Note: the PDK is modified. The flow below ran on ASAP7 with modified .lib files, in which the cells' delays, pin capacitances and power were randomly rescaled. The results are therefore not those of the original ASAP7. The other PDK files (.lef, .gds, wire RC) are unchanged.

`config.mk`:
```
export PLATFORM = asap7
export DESIGN_NAME = bcd_scan_driver
export DESIGN_NICKNAME = d
export VERILOG_FILES = /design/src/rtl/bcd_scan_driver.sv
export SDC_FILE = /design/constraint.sdc
export NUM_CORES = 1
export LEC_CHECK = 0
export BUFFER_PORTS_ARGS = -buffer_cell BUFx2_ASAP7_75t_R
export CORE_ASPECT_RATIO = 1.25
export CORE_MARGIN = 1.2
export CORE_UTILIZATION = 45
export CORNER = WC
export DETAILED_ROUTE_END_ITERATION = 10
export HOLD_SLACK_MARGIN = 6.0
export PLACE_DENSITY = 0.75
export SETUP_SLACK_MARGIN = 50.0
export SYNTH_ARGS = -nofsm -noshare
export SYNTH_HDL_FRONTEND = slang
export SYNTH_SLANG_ARGS = --single-unit
export WC_NLDM_LIB_FILES = /design/modified/asap7sc7p5t_AO_RVT_SS_nldm_211120.lib /design/modified/asap7sc7p5t_INVBUF_RVT_SS_nldm_220122.lib /design/modified/asap7sc7p5t_OA_RVT_SS_nldm_211120.lib /design/modified/asap7sc7p5t_SIMPLE_RVT_SS_nldm_211120.lib /design/modified/asap7sc7p5t_SEQ_RVT_SS_nldm_220123.lib
```
`constraint.sdc`:
```
# times in ps, capacitances in fF
create_clock -name clk -period 560 [get_ports clk]
set_input_delay 112 -clock clk [delete_from_list [all_inputs] [get_ports clk]]
set_output_delay 112 -clock clk [all_outputs]
set_load 5 [all_outputs]
```
`src/rtl/bcd_scan_driver.sv`:
```
// Binary-to-BCD converter (sequential double-dabble) with time-multiplexed digit scan output.
// Optional leading-zero blanking is enabled by defining BCD_SCAN_LZB_EN.
module bcd_scan_driver #(
   parameter int unsigned NUM_DIGITS = 4,
   parameter int unsigned BIN_W      = 14,
   parameter int unsigned SCAN_DIV   = 1000
) (
   input  logic                  clk,
   input  logic                  rst_n,
   input  logic                  in_valid,
   input  logic [BIN_W-1:0]      in_value,
   output logic                  in_ready,
   output logic [3:0]            digit,
   output logic [NUM_DIGITS-1:0] digit_sel,
   output logic                  blank,
   output logic                  overflow
);

   localparam int unsigned DW = NUM_DIGITS * 4;
   // One spare nibble of headroom; anything above DW is dropped at commit.
   localparam int unsigned AW = DW + 4;
   localparam int unsigned CW = $clog2(BIN_W + 1);
   localparam int unsigned PW = (SCAN_DIV > 1) ? $clog2(SCAN_DIV) : 1;
   localparam int unsigned IW = (NUM_DIGITS > 1) ? $clog2(NUM_DIGITS) : 1;
   localparam logic [63:0] MaxVal = 64'(10 ** NUM_DIGITS) - 64'd1;

   typedef enum logic [0:0] {StIdle, StConvert} state_e;

   state_e          state_q, state_d;
   logic [BIN_W-1:0] shift_q, shift_d;
   logic [AW-1:0]   bcd_q, bcd_d, bcd_adj, bcd_shift;
   logic [CW-1:0]   iter_q, iter_d;
   logic            pend_q, pend_d;
   logic [DW-1:0]   disp_q, disp_d;
   logic            ovf_q, ovf_d;
   logic [PW-1:0]   presc_q, presc_d;
   logic [IW-1:0]   idx_q, idx_d;
   logic [63:0]     in_ext;

   assign in_ext   = 64'(in_value);
   assign in_ready = (state_q == StIdle);
   assign overflow = ovf_q;

   always_ff @(posedge clk) begin
      if (!rst_n) begin
         state_q <= StIdle;
         shift_q <= '0;
         bcd_q   <= '0;
         iter_q  <= '0;
         pend_q  <= 1'b0;
         disp_q  <= '0;
         ovf_q   <= 1'b0;
         presc_q <= '0;
         idx_q   <= '0;
      end else begin
         state_q <= state_d;
         shift_q <= shift_d;
         bcd_q   <= bcd_d;
         iter_q  <= iter_d;
         pend_q  <= pend_d;
         disp_q  <= disp_d;
         ovf_q   <= ovf_d;
         presc_q <= presc_d;
         idx_q   <= idx_d;
      end
   end

   always_comb begin
      bcd_adj = bcd_q;
      for (int i = 0; i < NUM_DIGITS + 1; i++) begin
         if (bcd_q[4*i +: 4] >= 4'd5) bcd_adj[4*i +: 4] = bcd_q[4*i +: 4] + 4'd3;
      end
      bcd_shift = {bcd_adj[AW-2:0], shift_q[BIN_W-1]};
   end

   always_comb begin
      state_d = state_q;
      shift_d = shift_q;
      bcd_d   = bcd_q;
      iter_d  = iter_q;
      pend_d  = pend_q;
      disp_d  = disp_q;
      ovf_d   = ovf_q;
      unique case (state_q)
         StIdle: begin
            if (in_valid) begin
               state_d = StConvert;
               shift_d = in_value;
               bcd_d   = '0;
               iter_d  = '0;
               pend_d  = (in_ext > MaxVal);
            end
         end
         StConvert: begin
            bcd_d   = bcd_shift;
            shift_d = shift_q << 1;
            iter_d  = iter_q + CW'(1);
            if (iter_q == CW'(BIN_W - 1)) begin
               disp_d  = pend_q ? {NUM_DIGITS{4'h9}} : bcd_shift[DW-1:0];
               ovf_d   = pend_q;
               state_d = StIdle;
            end
         end
         default: state_d = StIdle;
      endcase
   end

   // Scan runs free of the converter; commits never disturb it.
   always_comb begin
      presc_d = presc_q + PW'(1);
      idx_d   = idx_q;
      if (presc_q == PW'(SCAN_DIV - 1)) begin
         presc_d = '0;
         idx_d   = (idx_q == IW'(NUM_DIGITS - 1)) ? '0 : idx_q + IW'(1);
      end
   end

   always_comb begin
      digit     = 4'd0;
      digit_sel = '0;
      for (int i = 0; i < NUM_DIGITS; i++) begin
         if (idx_q == IW'(i)) begin
            digit        = disp_q[4*i +: 4];
            digit_sel[i] = 1'b1;
         end
      end
   end

`ifdef BCD_SCAN_LZB_EN
   logic [IW-1:0] msnz;

   // Position 0 is never blanked, so msnz starts at 0.
   always_comb begin
      msnz = '0;
      for (int i = 1; i < NUM_DIGITS; i++) begin
         if (disp_q[4*i +: 4] != 4'd0) msnz = IW'(i);
      end
   end

   assign blank = (idx_q > msnz);
`else
   assign blank = 1'b0;
`endif

endmodule
```
`asap7_excerpts/config.mk`:
```
# From asap7/config.mk (excerpt)
# The design's config.mk overrides what is set with ?=.
export DONT_USE_CELLS          = *x1p*_ASAP7* *xp*_ASAP7*
export DONT_USE_CELLS          += SDF* ICG*
export IO_PLACER_H             ?= M4
export IO_PLACER_V             ?= M5
export PLACE_DENSITY ?= 0.60
export MIN_ROUTING_LAYER       ?= M2
export MIN_CLK_ROUTING_LAYER   ?= M4
export MAX_ROUTING_LAYER       ?= M7
```
`asap7_excerpts/tech.lef`:
```
# From asap7/lef/asap7_tech_1x_201209.lef (excerpt)
LAYER M2
  TYPE ROUTING ;
  DIRECTION HORIZONTAL ;
  WIDTH 0.018 ;
  PITCH 0.045 0.036 ;
END M2
LAYER M3
  TYPE ROUTING ;
  DIRECTION VERTICAL ;
  PITCH 0.036 ;
  WIDTH 0.018 ;
END M3
LAYER M4
  TYPE ROUTING ;
  DIRECTION HORIZONTAL ;
  PITCH 0.048 ;
  WIDTH 0.024 ;
END M4
LAYER M5
  TYPE ROUTING ;
  DIRECTION VERTICAL ;
  PITCH 0.048 ;
  WIDTH 0.024 ;
END M5
LAYER M6
  TYPE ROUTING ;
  DIRECTION HORIZONTAL ;
  PITCH 0.064 ;
  WIDTH 0.032 ;
END M6
LAYER M7
  TYPE ROUTING ;
  DIRECTION VERTICAL ;
  PITCH 0.064 ;
  WIDTH 0.032 ;
  TYPE ROUTING ;
  DIRECTION VERTICAL ;
END M7
# From asap7/lef/asap7sc7p5t_28_R_1x_220121a.lef (excerpt)
SITE asap7sc7p5t
  CLASS CORE ;
  SIZE 0.054 BY 0.270 ;
END asap7sc7p5t
```
`asap7_excerpts/setRC.tcl`:
```
# From asap7/setRC.tcl (excerpt)
# Resistance in kohm and capacitance in fF, per um of wire. Final timing uses extracted values instead.
set_layer_rc -layer M2 -resistance 4.62311E-02 -capacitance 1.84542E-01
set_layer_rc -layer M3 -resistance 3.63251E-02 -capacitance 1.53955E-01
set_layer_rc -layer M4 -resistance 2.03083E-02 -capacitance 1.89434E-01
set_layer_rc -layer M5 -resistance 1.93005E-02 -capacitance 1.71593E-01
set_layer_rc -layer M6 -resistance 1.18619E-02 -capacitance 1.76146E-01
set_layer_rc -layer M7 -resistance 1.25311E-02 -capacitance 1.47030E-01
set_wire_rc -signal -resistance 3.23151E-02 -capacitance 1.73323E-01
set_wire_rc -clock -resistance 5.13971E-02 -capacitance 1.44549E-01
```
`asap7_excerpts/modified/cells.lib`:
```
/* modified .lib (not the original values) */
/* An excerpt, not the whole library; the values are the modified ones that the flow read. It holds,
   for a selection of cell families, the type with the most total area after synthesis of run 1.
   Some cells of the worst setup path after synthesis of run 1 are included. Delay tables are given
   for some arcs of that path, cut to the rows and columns near its slews and loads. Of an arc's
   conditions, only those that set its delay on the path are kept. The other tables are samples, cut
   to their first index points. Units and nominal conditions, the same in each file, are given once.
   Other cells, attributes and tables are omitted. */
/* /design/modified/asap7sc7p5t_AO_RVT_SS_nldm_211120.lib (modified) */
library (asap7sc7p5t_AO_RVT_SS_nldm_211120) {
  delay_model : table_lookup;
  capacitive_load_unit (1,ff);
  leakage_power_unit : "1pW";
  time_unit : "1ps";
  voltage_unit : "1V";
  nom_voltage : 0.63;
  lu_table_template (delay_template_7x7_x1) {
    variable_1 : input_net_transition;
    variable_2 : total_output_net_capacitance;
  }
  cell (AO21x1_ASAP7_75t_R) {
    area : 0.08748;
    pin (Y) {
      direction : output;
      function : "(A1 * A2) + (B)";
      max_capacitance : 46.08;
      timing () {
        related_pin : "B";
        timing_sense : positive_unate;
        timing_type : combinational;
        when : "(!A1 * A2)";
        cell_fall (delay_template_7x7_x1) {
          index_1 ("10, 20, 40");
          index_2 ("2.88, 5.76");
          values ( \
            "45.1118, 59.6041", \
            "47.4676, 61.9615", \
            "52.202, 66.7101" \
          );
        }
      }
    }
    pin (A1) {
      direction : input;
      capacitance : 0.519651;
      rise_capacitance : 0.519651;
      fall_capacitance : 0.512131;
    }
    pin (A2) {
      direction : input;
      capacitance : 0.533535;
      rise_capacitance : 0.533294;
      fall_capacitance : 0.533535;
    }
    pin (B) {
      direction : input;
      capacitance : 0.534432;
      rise_capacitance : 0.530594;
      fall_capacitance : 0.534432;
    }
  }
  cell (AOI211x1_ASAP7_75t_R) {
    area : 0.17496;
    leakage_power () {
      value : 795.782;
    }
    pin (Y) {
      direction : output;
      function : "(!A1 * !B * !C) + (!A2 * !B * !C)";
      max_capacitance : 46.08;
    }
    pin (A1) {
      direction : input;
      capacitance : 0.768338;
      rise_capacitance : 0.765715;
      fall_capacitance : 0.768338;
    }
    pin (A2) {
      direction : input;
      capacitance : 0.851291;
      rise_capacitance : 0.841695;
      fall_capacitance : 0.851291;
    }
    pin (B) {
      direction : input;
      capacitance : 0.828317;
      rise_capacitance : 0.819496;
      fall_capacitance : 0.828317;
    }
    pin (C) {
      direction : input;
      capacitance : 0.913453;
      rise_capacitance : 0.913453;
      fall_capacitance : 0.910574;
    }
  }
}
/* /design/modified/asap7sc7p5t_INVBUF_RVT_SS_nldm_220122.lib (modified) */
library (asap7sc7p5t_INVBUF_RVT_SS_nldm_211120) {
  lu_table_template (delay_template_7x7_x1) {
    variable_1 : input_net_transition;
    variable_2 : total_output_net_capacitance;
  }
  cell (BUFx2_ASAP7_75t_R) {
    area : 0.0729;
    leakage_power () {
      value : 1584.16;
    }
    pin (Y) {
      direction : output;
      function : "A";
      max_capacitance : 92.16;
      timing () {
        related_pin : "A";
        timing_sense : positive_unate;
        timing_type : combinational;
        cell_fall (delay_template_7x7_x1) {
          index_1 ("20, 40, 80");
          index_2 ("5.76, 11.52");
          values ( \
            "72.3564, 95.4146", \
            "83.4977, 106.317", \
            "102.114, 125.297" \
          );
        }
      }
    }
    pin (A) {
      direction : input;
      capacitance : 0.582475;
      rise_capacitance : 0.582475;
      fall_capacitance : 0.582331;
    }
  }
  cell (INVx1_ASAP7_75t_R) {
    area : 0.04374;
    leakage_power () {
      value : 558.655;
    }
    pin (Y) {
      direction : output;
      function : "!A";
      max_capacitance : 46.08;
      timing () {
        related_pin : "A";
        timing_sense : negative_unate;
        timing_type : combinational;
        cell_rise (delay_template_7x7_x1) {
          index_1 ("5, 10, 20");
          index_2 ("0.72, 1.44, 2.88");
          values ( \
            "13.2149, 19.449, 31.7587", \
            "15.5683, 21.8454, 34.1692", \
            "20.2293, 26.6383, 38.9897" \
          );
        }
      }
    }
    pin (A) {
      direction : input;
      capacitance : 0.792909;
      rise_capacitance : 0.792909;
      fall_capacitance : 0.792013;
    }
  }
}
/* /design/modified/asap7sc7p5t_OA_RVT_SS_nldm_211120.lib (modified) */
library (asap7sc7p5t_OA_RVT_SS_nldm_211120) {
  lu_table_template (delay_template_7x7_x1) {
    variable_1 : input_net_transition;
    variable_2 : total_output_net_capacitance;
  }
  power_lut_template (power_template_7x7_x1) {
    variable_1 : input_transition_time;
    variable_2 : total_output_net_capacitance;
  }
  cell (OA211x2_ASAP7_75t_R) {
    area : 0.11664;
    leakage_power () {
      value : 1885.56;
    }
    pin (Y) {
      direction : output;
      function : "(A1 * B * C) + (A2 * B * C)";
      max_capacitance : 92.16;
      timing () {
        related_pin : "A1";
        timing_sense : positive_unate;
        timing_type : combinational;
        cell_fall (delay_template_7x7_x1) {
          index_1 ("20, 40, 80");
          index_2 ("1.44, 2.88");
          values ( \
            "78.3392, 87.4856", \
            "85.3291, 94.4828", \
            "98.9487, 108.19" \
          );
        }
      }
      internal_power () {
        related_pin : "C";
        when : "(!A1 * A2 * B)";
        rise_power (power_template_7x7_x1) {
          index_1 ("5, 10, 20");
          index_2 ("1.44, 2.88");
          values ( \
            "0.1269, 0.130225", \
            "0.126303, 0.129638", \
            "0.125252, 0.128852" \
          );
        }
      }
    }
    pin (A1) {
      direction : input;
      capacitance : 0.502295;
      rise_capacitance : 0.49956;
      fall_capacitance : 0.502295;
    }
    pin (A2) {
      direction : input;
      capacitance : 0.534357;
      rise_capacitance : 0.534357;
      fall_capacitance : 0.533858;
    }
    pin (B) {
      direction : input;
      capacitance : 0.405086;
      rise_capacitance : 0.405086;
      fall_capacitance : 0.399528;
    }
    pin (C) {
      direction : input;
      capacitance : 0.416423;
      rise_capacitance : 0.416423;
      fall_capacitance : 0.408779;
    }
  }
}
/* /design/modified/asap7sc7p5t_SIMPLE_RVT_SS_nldm_211120.lib (modified) */
library (asap7sc7p5t_SIMPLE_RVT_SS_nldm_211120) {
  lu_table_template (delay_template_7x7_x1) {
    variable_1 : input_net_transition;
    variable_2 : total_output_net_capacitance;
  }
  power_lut_template (power_template_7x7_x1) {
    variable_1 : input_transition_time;
    variable_2 : total_output_net_capacitance;
  }
  cell (AND3x1_ASAP7_75t_R) {
    area : 0.08748;
    leakage_power () {
      value : 829.29;
    }
    pin (Y) {
      direction : output;
      function : "(A * B * C)";
      max_capacitance : 46.08;
      timing () {
        related_pin : "A";
        timing_sense : positive_unate;
        timing_type : combinational;
        cell_rise (delay_template_7x7_x1) {
          index_1 ("5, 10, 20");
          index_2 ("0.72, 1.44, 2.88");
          values ( \
            "34.6284, 40.9278, 51.8564", \
            "35.9355, 42.1978, 53.1576", \
            "38.9317, 45.2124, 56.1645" \
          );
        }
      }
    }
    pin (A) {
      direction : input;
      capacitance : 0.526721;
      rise_capacitance : 0.525164;
      fall_capacitance : 0.526721;
    }
    pin (B) {
      direction : input;
      capacitance : 0.490688;
      rise_capacitance : 0.490688;
      fall_capacitance : 0.481905;
    }
    pin (C) {
      direction : input;
      capacitance : 0.489929;
      rise_capacitance : 0.489929;
      fall_capacitance : 0.479449;
    }
  }
  cell (NAND2x1_ASAP7_75t_R) {
    area : 0.08748;
    leakage_power () {
      value : 734.328;
    }
    pin (Y) {
      direction : output;
      function : "(!A) + (!B)";
      max_capacitance : 46.08;
      timing () {
        related_pin : "A";
        timing_sense : negative_unate;
        timing_type : combinational;
        cell_rise (delay_template_7x7_x1) {
          index_1 ("5, 10");
          index_2 ("0.72, 1.44");
          values ( \
            "15.2472, 20.0818", \
            "16.9219, 21.7981" \
          );
        }
      }
      internal_power () {
        related_pin : "B";
        rise_power (power_template_7x7_x1) {
          index_1 ("5, 10, 20");
          index_2 ("0.72, 1.44");
          values ( \
            "0.114577, 0.118161", \
            "0.109871, 0.114359", \
            "0.106217, 0.108638" \
          );
        }
      }
    }
    pin (A) {
      direction : input;
      capacitance : 0.924899;
      rise_capacitance : 0.924899;
      fall_capacitance : 0.89242;
    }
    pin (B) {
      direction : input;
      capacitance : 0.924444;
      rise_capacitance : 0.924352;
      fall_capacitance : 0.924444;
    }
  }
  cell (NOR2x1_ASAP7_75t_R) {
    area : 0.08748;
    leakage_power () {
      value : 784.467;
    }
    pin (Y) {
      direction : output;
      function : "(!A * !B)";
      max_capacitance : 46.08;
      timing () {
        related_pin : "A";
        timing_sense : negative_unate;
        timing_type : combinational;
        cell_rise (delay_template_7x7_x1) {
          index_1 ("5, 10, 20");
          index_2 ("0.72, 1.44, 2.88");
          values ( \
            "17.5703, 23.4294, 35.0198", \
            "19.6268, 25.5294, 37.1674", \
            "23.1868, 29.1335, 40.8423" \
          );
        }
      }
    }
    pin (A) {
      direction : input;
      capacitance : 0.911999;
      rise_capacitance : 0.885699;
      fall_capacitance : 0.911999;
    }
    pin (B) {
      direction : input;
      capacitance : 0.926984;
      rise_capacitance : 0.926984;
      fall_capacitance : 0.925313;
    }
  }
  cell (OR3x1_ASAP7_75t_R) {
    area : 0.08748;
    leakage_power () {
      value : 733.061;
    }
    pin (Y) {
      direction : output;
      function : "(A) + (B) + (C)";
      max_capacitance : 46.08;
      timing () {
        related_pin : "A";
        timing_sense : positive_unate;
        timing_type : combinational;
        cell_rise (delay_template_7x7_x1) {
          index_1 ("5, 10, 20");
          index_2 ("0.72, 1.44");
          values ( \
            "20.7909, 26.0579", \
            "22.6757, 27.9687", \
            "26.4345, 31.6994" \
          );
        }
      }
    }
    pin (A) {
      direction : input;
      capacitance : 0.746883;
      rise_capacitance : 0.746883;
      fall_capacitance : 0.745877;
    }
    pin (B) {
      direction : input;
      capacitance : 0.694828;
      rise_capacitance : 0.68586;
      fall_capacitance : 0.694828;
    }
    pin (C) {
      direction : input;
      capacitance : 0.695537;
      rise_capacitance : 0.683386;
      fall_capacitance : 0.695537;
    }
  }
  cell (TIELOx1_ASAP7_75t_R) {
    area : 0.04374;
    leakage_power () {
      value : 1.34068;
    }
    pin (L) {
      direction : output;
      function : "0";
    }
  }
  cell (XNOR2x2_ASAP7_75t_R) {
    area : 0.16038;
    leakage_power () {
      value : 2492.77;
    }
    pin (Y) {
      direction : output;
      function : "(A * B) + (!A * !B)";
      max_capacitance : 92.16;
      timing () {
        related_pin : "A";
        timing_sense : positive_unate;
        timing_type : combinational;
        when : "B";
        cell_rise (delay_template_7x7_x1) {
          index_1 ("5, 10");
          index_2 ("1.44, 2.88");
          values ( \
            "30.9369, 36.6463", \
            "32.2208, 37.9322" \
          );
        }
      }
    }
    pin (A) {
      direction : input;
      capacitance : 1.26307;
      rise_capacitance : 1.26193;
      fall_capacitance : 1.26307;
    }
    pin (B) {
      direction : input;
      capacitance : 1.20231;
      rise_capacitance : 1.20231;
      fall_capacitance : 1.08311;
    }
  }
}
/* /design/modified/asap7sc7p5t_SEQ_RVT_SS_nldm_220123.lib (modified) */
library (asap7sc7p5t_SEQ_RVT_SS_nldm_220123) {
  lu_table_template (delay_template_7x7) {
    variable_1 : input_net_transition;
    variable_2 : total_output_net_capacitance;
  }
  power_lut_template (passive_power_template_7x1) {
    variable_1 : input_transition_time;
  }
  cell (DFFHQNx1_ASAP7_75t_R) {
    area : 0.2916;
    leakage_power () {
      value : 1668.57;
    }
    pin (QN) {
      direction : output;
      function : "IQN";
      max_capacitance : 46.08;
      timing () {
        related_pin : "CLK";
        timing_sense : non_unate;
        timing_type : rising_edge;
        cell_fall (delay_template_7x7) {
          index_1 ("5, 10, 20");
          index_2 ("0.72, 1.44, 2.88");
          values ( \
            "73.7693, 82.6591, 96.6525", \
            "75.7091, 84.5943, 98.6017", \
            "79.5813, 88.4664, 102.464" \
          );
        }
      }
    }
    pin (CLK) {
      direction : input;
      capacitance : 0.576163;
      rise_capacitance : 0.576071;
      fall_capacitance : 0.576163;
      internal_power () {
        when : "(!D * !QN)";
        fall_power (passive_power_template_7x1) {
          index_1 ("5, 10");
          values ( \
            "0.47838, 0.476151" \
          );
        }
      }
    }
    pin (D) {
      direction : input;
      capacitance : 0.676897;
      rise_capacitance : 0.676897;
      fall_capacitance : 0.669068;
    }
    ff (IQN,IQNN) {
      clocked_on : "CLK";
      next_state : "!D";
    }
  }
}
```
The following results are with the modified .lib, not the original.
* Yosys cells after proc, flatten, opt, wreduce, memory -nomap -nowiden
Index checks and enable logic that the tools add are counted.
** Storage, ports and cells
- Flip-flop bits (word level) :: 69
- Output and inout bits :: 11
- Bits in latches :: 0
- Logic and storage cells :: 59
- ROM bits :: 0
- Bits in writable memories :: 0
- Memories :: 0
** Cells by class
- $mul :: 0
- Order comparisons :: 6
- Eq/ne operators :: 6
- Reductions and logical operators :: 4
- Bitwise gates (word level) :: 2
- Shift-type cells :: 0
- Div/mod/pow operators :: 0
- Muxes and demuxes :: 24
- $add $sub $neg :: 8
** Operator list (count)
- 20-bit one-hot mux with 2 select lines :: 1
- 4-bit two-way mux :: 9
- 14-bit one-hot mux with 2 select lines :: 1
- 4-bit by 3-bit >= comparator with 1-bit output, second input constant :: 5
- 20-bit two-way mux :: 1
- 4-bit by 2-bit adder with 4-bit output, second input constant :: 4
- 16-bit two-way mux :: 1
- 14-bit greater-than comparator, second input constant :: 1
- 14-bit two-way mux :: 1
- 10-bit by 1-bit adder with 10-bit output, second input constant :: 1
- 10-bit == test, second input constant :: 1
- 4-bit one-hot mux with 2 select lines :: 1
- 1-bit two-way mux :: 6
- 4-bit by 1-bit adder with 4-bit output, second input constant :: 1
- 2-bit == test, second input constant :: 2
- 4-bit == test, second input constant :: 1
- 2-bit AND reduction :: 2
- 3-bit by 2-bit adder with 3-bit output, second input constant :: 1
- 3-bit two-way mux :: 1
- 2-bit by 1-bit adder with 2-bit output, second input constant :: 1
- 2-bit by 1-bit == test with 1-bit output, second input constant :: 1
- 2-bit zero test :: 1
- 2-bit two-way mux :: 1
- 2-bit != test, second input constant :: 1
- 3 further kinds :: 4

* Logic depth before layout (Yosys ltp)
Gate-level depths: netlist of run 1.
- Depth in word-level cells :: 5
- Mapped depth :: 6
- Mapped depth without buffers :: 4

* Least setup slack after synthesis of run 1
OpenSTA, ideal clock, no wires.
- Path type :: register -> output
- Start point :: reg idx_q[1]
- End point :: out digit[2]
- Slack :: 55.3 ps
- Stages on the path, launching flop included :: 5
- Data arrival time :: 392.7 ps
- Buffers on the path :: 2
- Path through :: DFFHQNx1 > BUFx2 > BUFx2 > OA211x2 > AO21x1
** Between the ends
- Longest elaborated chain between the ends :: 5
- Elaborated cells on any way between the ends :: 8
- Classes of those cells :: eq/ne (3); mux (4); reduce/logical (1)
** Ends and longest elaborated chain
- from (decl) :: line 37 : logic [IW-1:0] idx_q, idx_d;
- from (signal assigned) :: line 64 : idx_q <= idx_d;
- 2-bit zero test :: line 122 : if (idx_q == IW'(i)) begin
- 4-bit two-way mux (3 in series) :: line 122
- 4-bit two-way mux (*) :: line 122
- to (decl) :: line 13 : output logic [3:0] digit,
Mark *: on every way between the ends. The rest lies on a longest branch, timed or not.

* Worst setup path in the final report of run 1
Ends and elaborated chain as after synthesis.

* Use of the excerpt's cells after synthesis of run 1
** Instances and area
- DFFHQNx1 :: count 65, area 18.954 sq um
- NAND2x1 :: count 36, area 3.149 sq um
- OA211x2 :: count 26, area 3.033 sq um
- AOI211x1 :: count 15, area 2.624 sq um
- AND3x1 :: count 28, area 2.449 sq um
- BUFx2 :: count 25, area 1.822 sq um
- AO21x1 :: count 19, area 1.662 sq um
- INVx1 :: count 33, area 1.443 sq um
- NOR2x1 :: count 12, area 1.050 sq um
- OR3x1 :: count 8, area 0.700 sq um
- XNOR2x2 :: count 4, area 0.642 sq um
- TIELOx1 :: count 1, area 0.044 sq um
- other types (17) :: count 88, area 9.871 sq um
- all cells :: count 360, area 47.443 sq um

* Worst setup path after synthesis of run 1, arc by arc
OpenSTA, ideal clock, no wires.
** Launch
- Path type :: register -> output
- Clock arrival at the launching flip-flop :: 0.0 ps
** Arc by arc
- DFFHQNx1 :: arc CLK to QN, edges rise to fall, slew at the input 0.0 ps, fanout 1, load capacitance 0.58 fF, arc delay 70.1 ps, output arrival 70.1 ps
- BUFx2 :: arc A to Y, edges fall to fall, slew at the input 30.8 ps, fanout 8, load capacitance 5.81 fF, arc delay 78.6 ps, output arrival 148.7 ps
- BUFx2 :: arc A to Y, edges fall to fall, slew at the input 57.0 ps, fanout 10, load capacitance 6.73 fF, arc delay 95.3 ps, output arrival 244.0 ps
- OA211x2 :: arc A1 to Y, edges fall to fall, slew at the input 65.2 ps, fanout 1, load capacitance 0.53 fF, arc delay 88.1 ps, output arrival 332.2 ps
- AO21x1 :: arc B to Y, edges fall to fall, slew at the input 30.0 ps, fanout 1, load capacitance 5.00 fF, arc delay 60.5 ps, output arrival 392.7 ps
** At the end point
- Data arrival time :: 392.7 ps
- Data required time :: 448.0 ps
- Slack :: 55.3 ps

The following results are with the modified .lib, not the original.
==> results of run 1 <==
==> registers in the layout, indices dropped and copies added (netlist names) <==
name and count:
bcd_q 16, presc_q 10, idx_q 2, iter_q 4
disp_q 16, state_q 1, pend_q 1, overflow 1
shift_q 14
==> cells in the mapped netlist (all sizes together), types with 4 or more instances <==
| master | n |
|---|---|
| DFFHQN | 65 |
| XNOR2 | 4 |
| OA211 | 26 |
| INV | 35 |
| OR2 | 6 |
| OR4 | 5 |
| AO21 | 19 |
| NOR2 | 12 |
| AND2 | 15 |
| BUF | 30 |
| OR3 | 8 |
| AOI211 | 15 |
| AND3 | 28 |
| OAI21 | 6 |
| AOI21 | 4 |
| NAND2 | 36 |
| AO32 | 9 |
| OA21 | 17 |
| OAI22 | 7 |
==> kinds of logic after synthesis <==
| logic type | after synthesis | synth area share (%) |
|---|---|---|
| compound gates | 106 | 27.2 |
| buf+inv | 65 | 8.54 |
| other cells | 1 | 0.0922 |
| flops | 65 | 40.0 |
| simple gates | 116 | 21.9 |
| xor+xnor | 7 | 2.37 |
==> area by class of cell <==
class                      count  area [sq um]
multi-input combinational    229          24.6
timing repair buffer          46          4.65
clock inverter                 3         0.204
fill                         511          47.4
sequential                    65          19.0
tap                           82          2.39
tie                            1        0.0437
clock buffer                  12          1.18
inverter                      35          1.60
==> power breakdown <==
group          internal (mW)  switching (mW)  total [mW]
combinational        0.00878          0.0106      0.0197
clock                 0.0256          0.0437      0.0693
sequential             0.117         0.00258       0.120
==> critical path, cell delays in order (launching register included) <==
cell and delay, ps:
DFFHQNx1 124, BUFx6f 75, NAND2x1 16, OA211x2 79, AO21x1 42, BUFx6f 51
==> worst paths after layout <==
| path | to | slack [ps] |
|---|---|---|
| max | digit[2] | -100 |
| min reg2reg | shift_q[5]$_SDFFE_PN0P_ | 86 |
| min | pend_q$_SDFFE_PN0P_ | 20 |
| max reg2reg | disp_q[7]$_SDFFE_PN0P_ | 61 |
==> routing by layer <==
metal  GRT usage [%]  share of wire, %  vias up
M4              2.86               8.7       18
M6                 0                 0        0
M2              13.7                39     1729
M5              1.69               1.7        0
M7                 0                 0        -
M1                 -                 -     1309
M3              13.2                50      147
==> timing repair <==
item / 4_1_cts / 5_1_grt
gates cloned: 2 / 0
hold buffers: 0 / 1
endpoints found under the hold margin: 0 / 1
resized for setup: 28 / 9
setup endpoints to repair: 9 / 24
setup buffers: 4 / 3
pin swaps: 0 / 2
==> results_dict.tcl, run 1 <==
set metrics [dict create \
    synth_flop_cell "DFFHQNx1" \
    wl_per_cell_microns 1.73 \
    via_per_inst 6.77 \
    synth_fp_nets 377 \
    timing.final.ws_setup_ps -99.5 \
    final_design_area_no_fill_sq_um 53.6 \
    die_h_microns 13.9 \
    netlist_instances 360 \
    clock_skew_ps 12.7 \
    gp_congestion 0.549 \
    area_growth_pct 13.0 \
    synth_cell_types 29 \
    port_buffers 26 \
    fin_hold_ws_ps 19.7 \
    fin_nets 404 \
    synth.top_cells.by_area "DFFHQNx1, NAND2x1, OA211x2" \
    grt_use_total_pct 6.44 \
    yosys_register_bits 65 \
    post_dp_cell_area_sq_um 50.1 \
    dp_hpwl_microns 598 \
    final_cell_mix "DFFHQNx1, NAND2x1, INVx1" \
    numCtsBuffers 9 \
    wirelength_m2_microns 319 \
    drtAntennaViolNets 0 \
    hold_path.class "input port to flop" \
    clkTransAtPathRegs_ps 59 \
    tns_ps -594 \
    vias 3203 \
    power.total_mw 0.209 \
    p_leak_nw 481 \
    diodes 0 \
    start_util_pct 47.0 \
    routed_wl_microns 819 \
    ys_warn_count 1 \
    avgSynthCellArea_sq_um 0.132 \
    final_common_cell "DFFHQNx1" \
    grt_pass1_vias 3068 \
    num_rows 41 \
    cts.sinks 65 \
    placed_cells 448 \
    die_w_microns 11.6 \
    fmaxAchievable_ghz 1.52 \
    wl_m3_microns 413 \
    fin_crit_ps 660 \
    drv_cap 0 \
    cts_buffer_depth 2 \
    path_max_fanout 7 \
    final_max_slew_viol_count 0 \
    yosysTopAreaCellShare_pct 40.0 \
    startpoint "idx_q[1]$_SDFFE_PN0P_" \
    h-tree-depth 3 \
    hold_viol 0 \
    power_density_nw_per_um2 3900 \
    reg2reg_from "state_q$_SDFF_PN0_" \
    yosysSeqAreaShare_pct 40.0 \
    overflow 0 \
    drive_above_1_share_pct 35.5 \
    dpl_worst_slack_ps 48.6 \
    hold_depth 3 \
    core-area_sq_um 101 \
    grt_max_degree 21 \
    status "complete, but fails checks" \
    rsz0062_at_grt "yes" \
    cp.required_ps 448 \
    setup_violations 8 \
    drc 0 \
    cts_tree "done" \
    rr_worst_depth 4 \
    fin_crit_sh_pct 118 \
    drt_iter0_markers 75 \
    min_from "in_value[13]" \
    first_pass_iters 4 \
    netlist_area_sq_um 47.4 \
    root_buffer "BUFx4" \
    critPathCaptureType "output pin" \
    async_flop_share_pct 0 \
    relSlewSlack_pct 28.4 \
    violations "setup timing" \
    wl_m4_microns 71 \
    worst_slew_pin_slew_ps 229 \
    timing_worst_setup_path_type "flop to output pin" \
    cp-start-kind "flop" \
    arrival_ps 548 \
    vdd_drop_max_mv 1.25 \
    final_cells 473 \
    yosysTopAreaCell "DFFHQNx1" \
    io_pins 28 \
    insertion_delay_ps 160 \
    final_util_pct 53.1 \
    grt_pass1_wl_mm 1.37 \
    die_area_sq_um 161 \
]
Note: power is estimated with default switching activity, not from simulation.
==> inputs of run 2 (changes only) <==
--- a/config.mk
+++ b/config.mk
@@ -12,2 +12,3 @@
 export CORNER = WC
+export CTS_CLUSTER_DIAMETER = 5
 export DETAILED_ROUTE_END_ITERATION = 10
==> constraint.sdc (replaced) <==
# times in ps, capacitances in fF
create_clock -name clk -period 560 [get_ports clk]
set_input_delay 28 -clock clk [delete_from_list [all_inputs] [get_ports clk]]
set_output_delay 28 -clock clk [all_outputs]
set_load 5 [all_outputs]
The following results are with the modified .lib, not the original.
==> run 2 against run 1 <==
  * Cell area grew 2.0%
  * The flow still finishes with violations (setup timing)
  * Highest routed layer unchanged
  * Clock skew shrank 3.3 ps
  * Count of clock-buffer cells in the layout grew 1
  * Non-clock buffer count grew 23
==> results_dict.tcl, run 2 (synthesized netlist as in run 1, its figures left out) <==
set metrics [dict create \
    drt_iter0_markers 102 \
    cts_tree "done" \
    fin_nets 427 \
    cp.required_ps 532 \
    tns_ps -34.4 \
    violations "setup timing" \
    insertion_delay_ps 160 \
    port_buffers 26 \
    status "complete, but fails checks" \
    final_design_area_no_fill_sq_um 54.7 \
    fmaxAchievable_ghz 1.75 \
    routed_wl_microns 839 \
    drive_above_1_share_pct 38.9 \
    numCtsBuffers 9 \
    start_util_pct 47.0 \
    via_per_inst 6.63 \
    final_cell_mix "DFFHQNx1, BUFx2, NAND2x1" \
    core-area_sq_um 101 \
    critPathCaptureType "output pin" \
    hold_path.class "input port to flop" \
    drv_cap 0 \
    vdd_drop_max_mv 1.40 \
    die_area_sq_um 161 \
    reg_top3 "bcd_q x16, disp_q x16, shift_q x14" \
    grt_pass1_wl_mm 1.41 \
    rsz0062_at_grt "yes" \
    cp-start-kind "flop" \
    root_buffer "BUFx4" \
    drtAntennaViolNets 0 \
    die_h_microns 13.9 \
    power_density_nw_per_um2 3910 \
    vias 3288 \
    h-tree-depth 3 \
    first_pass_iters 4 \
    arrival_ps 544 \
    path_max_fanout 8 \
    setup_violations 3 \
    num_rows 41 \
    overflow 0 \
    p_leak_nw 487 \
    clock_skew_ps 9.46 \
    gp_congestion 0.560 \
    grt_use_total_pct 6.52 \
    io_pins 28 \
    die_w_microns 11.6 \
    grt_max_degree 23 \
    final_max_slew_viol_count 0 \
    clkTransAtPathRegs_ps 58 \
    fin_crit_ps 572 \
    timing.final.ws_setup_ps -12.2 \
    fill_cells 510 \
    cts_buffer_depth 2 \
    cts.sinks 65 \
    relSlewSlack_pct 28.3 \
    placed_cells 447 \
    dp_hpwl_microns 595 \
    diodes 0 \
    power.total_mw 0.214 \
    drc 0 \
    post_dp_cell_area_sq_um 50.0 \
    hold_viol 0 \
    grt_pass1_vias 3135 \
    fin_hold_ws_ps 10.3 \
    fin_crit_sh_pct 102 \
    worst_slew_pin_slew_ps 229 \
    timing_worst_setup_path_type "flop to output pin" \
    final_cells 496 \
    area_growth_pct 15.3 \
    final_common_cell "DFFHQNx1" \
    wl_per_cell_microns 1.69 \
]
==> run 2: area by class of cell <==
cell class | count | area, sq um | share of cell area, %
multi-input combinational | 229 | 24.4 | 44.6
tap | 82 | 2.39 | 4.37
inverter | 35 | 1.59 | 2.91
sequential | 65 | 19.0 | 34.7
clock inverter | 2 | 0.146 | 0.267
tie | 1 | 0.0437 | 0.0800
timing repair buffer | 69 | 5.82 | 10.6
clock buffer | 13 | 1.34 | 2.45
==> run 2: metrics by stage <==
step / setup slack, ps / utilization [%]
6_report: -12.2 / 54.1
5_1_grt: -30.3 / 54.1
4_1_cts: -16.0 / 53.5
3_5_place_dp: 68.0 / 49.5
3_3_place_gp: 76.8 / 49.5
2_1_floorplan: 69.4 / -
==> run 2: worst max-delay path: stages, from the launching register on <==
cell and delay (ps):
DFFHQNx1 120, BUFx6f 73, NAND2x1 18, OA211x2 80
AO21x1 41, BUFx6f 51
==> run 2: final timing paths <==
kind	to	slack (ps)	depth (start not counted)	from
worst max register to register	disp_q[4]$_SDFFE_PN0P_	72	4	iter_q[1]$_SDFFE_PN0P_
worst min-delay path	shift_q[12]$_SDFFE_PN0P_	10	5	in_value[12]
worst max-delay path	digit[2]	-12	5	idx_q[1]$_SDFFE_PN0P_
worst min register to register	shift_q[5]$_SDFFE_PN0P_	82	1	shift_q[4]$_SDFFE_PN0P_
==> run 2: power by group <==
group          internal (mW)  total (mW)  switching (mW)
Combinational        0.00960      0.0208          0.0108
Sequential             0.117       0.120         0.00269
Clock                 0.0285      0.0731          0.0445
Total                  0.156       0.214          0.0580
==> run 2: what timing repair did <==
action / CTS / global route
hold buffers: 24 / 4
pin swaps: 2 / 2
setup buffers: 4 / 1
gates resized for setup: 19 / 5
hold endpoints to repair: 26 / 5
gates cloned: 1 / 0
setup endpoints to repair: 8 / 9
==> run 2: metal layers <==
metal  GRT usage (%)  vias to the layer above  wire length (microns)  share of wire [%]
M7                 0                        -                      0                  0
M6                 0                        0                      0                  0
M5              1.54                        0                     10                1.2
M4              2.42                       11                     64                7.6
M3              13.4                      135                    434                 52
M2              14.3                     1787                    330                 39
M1                 -                     1355                      -                  -
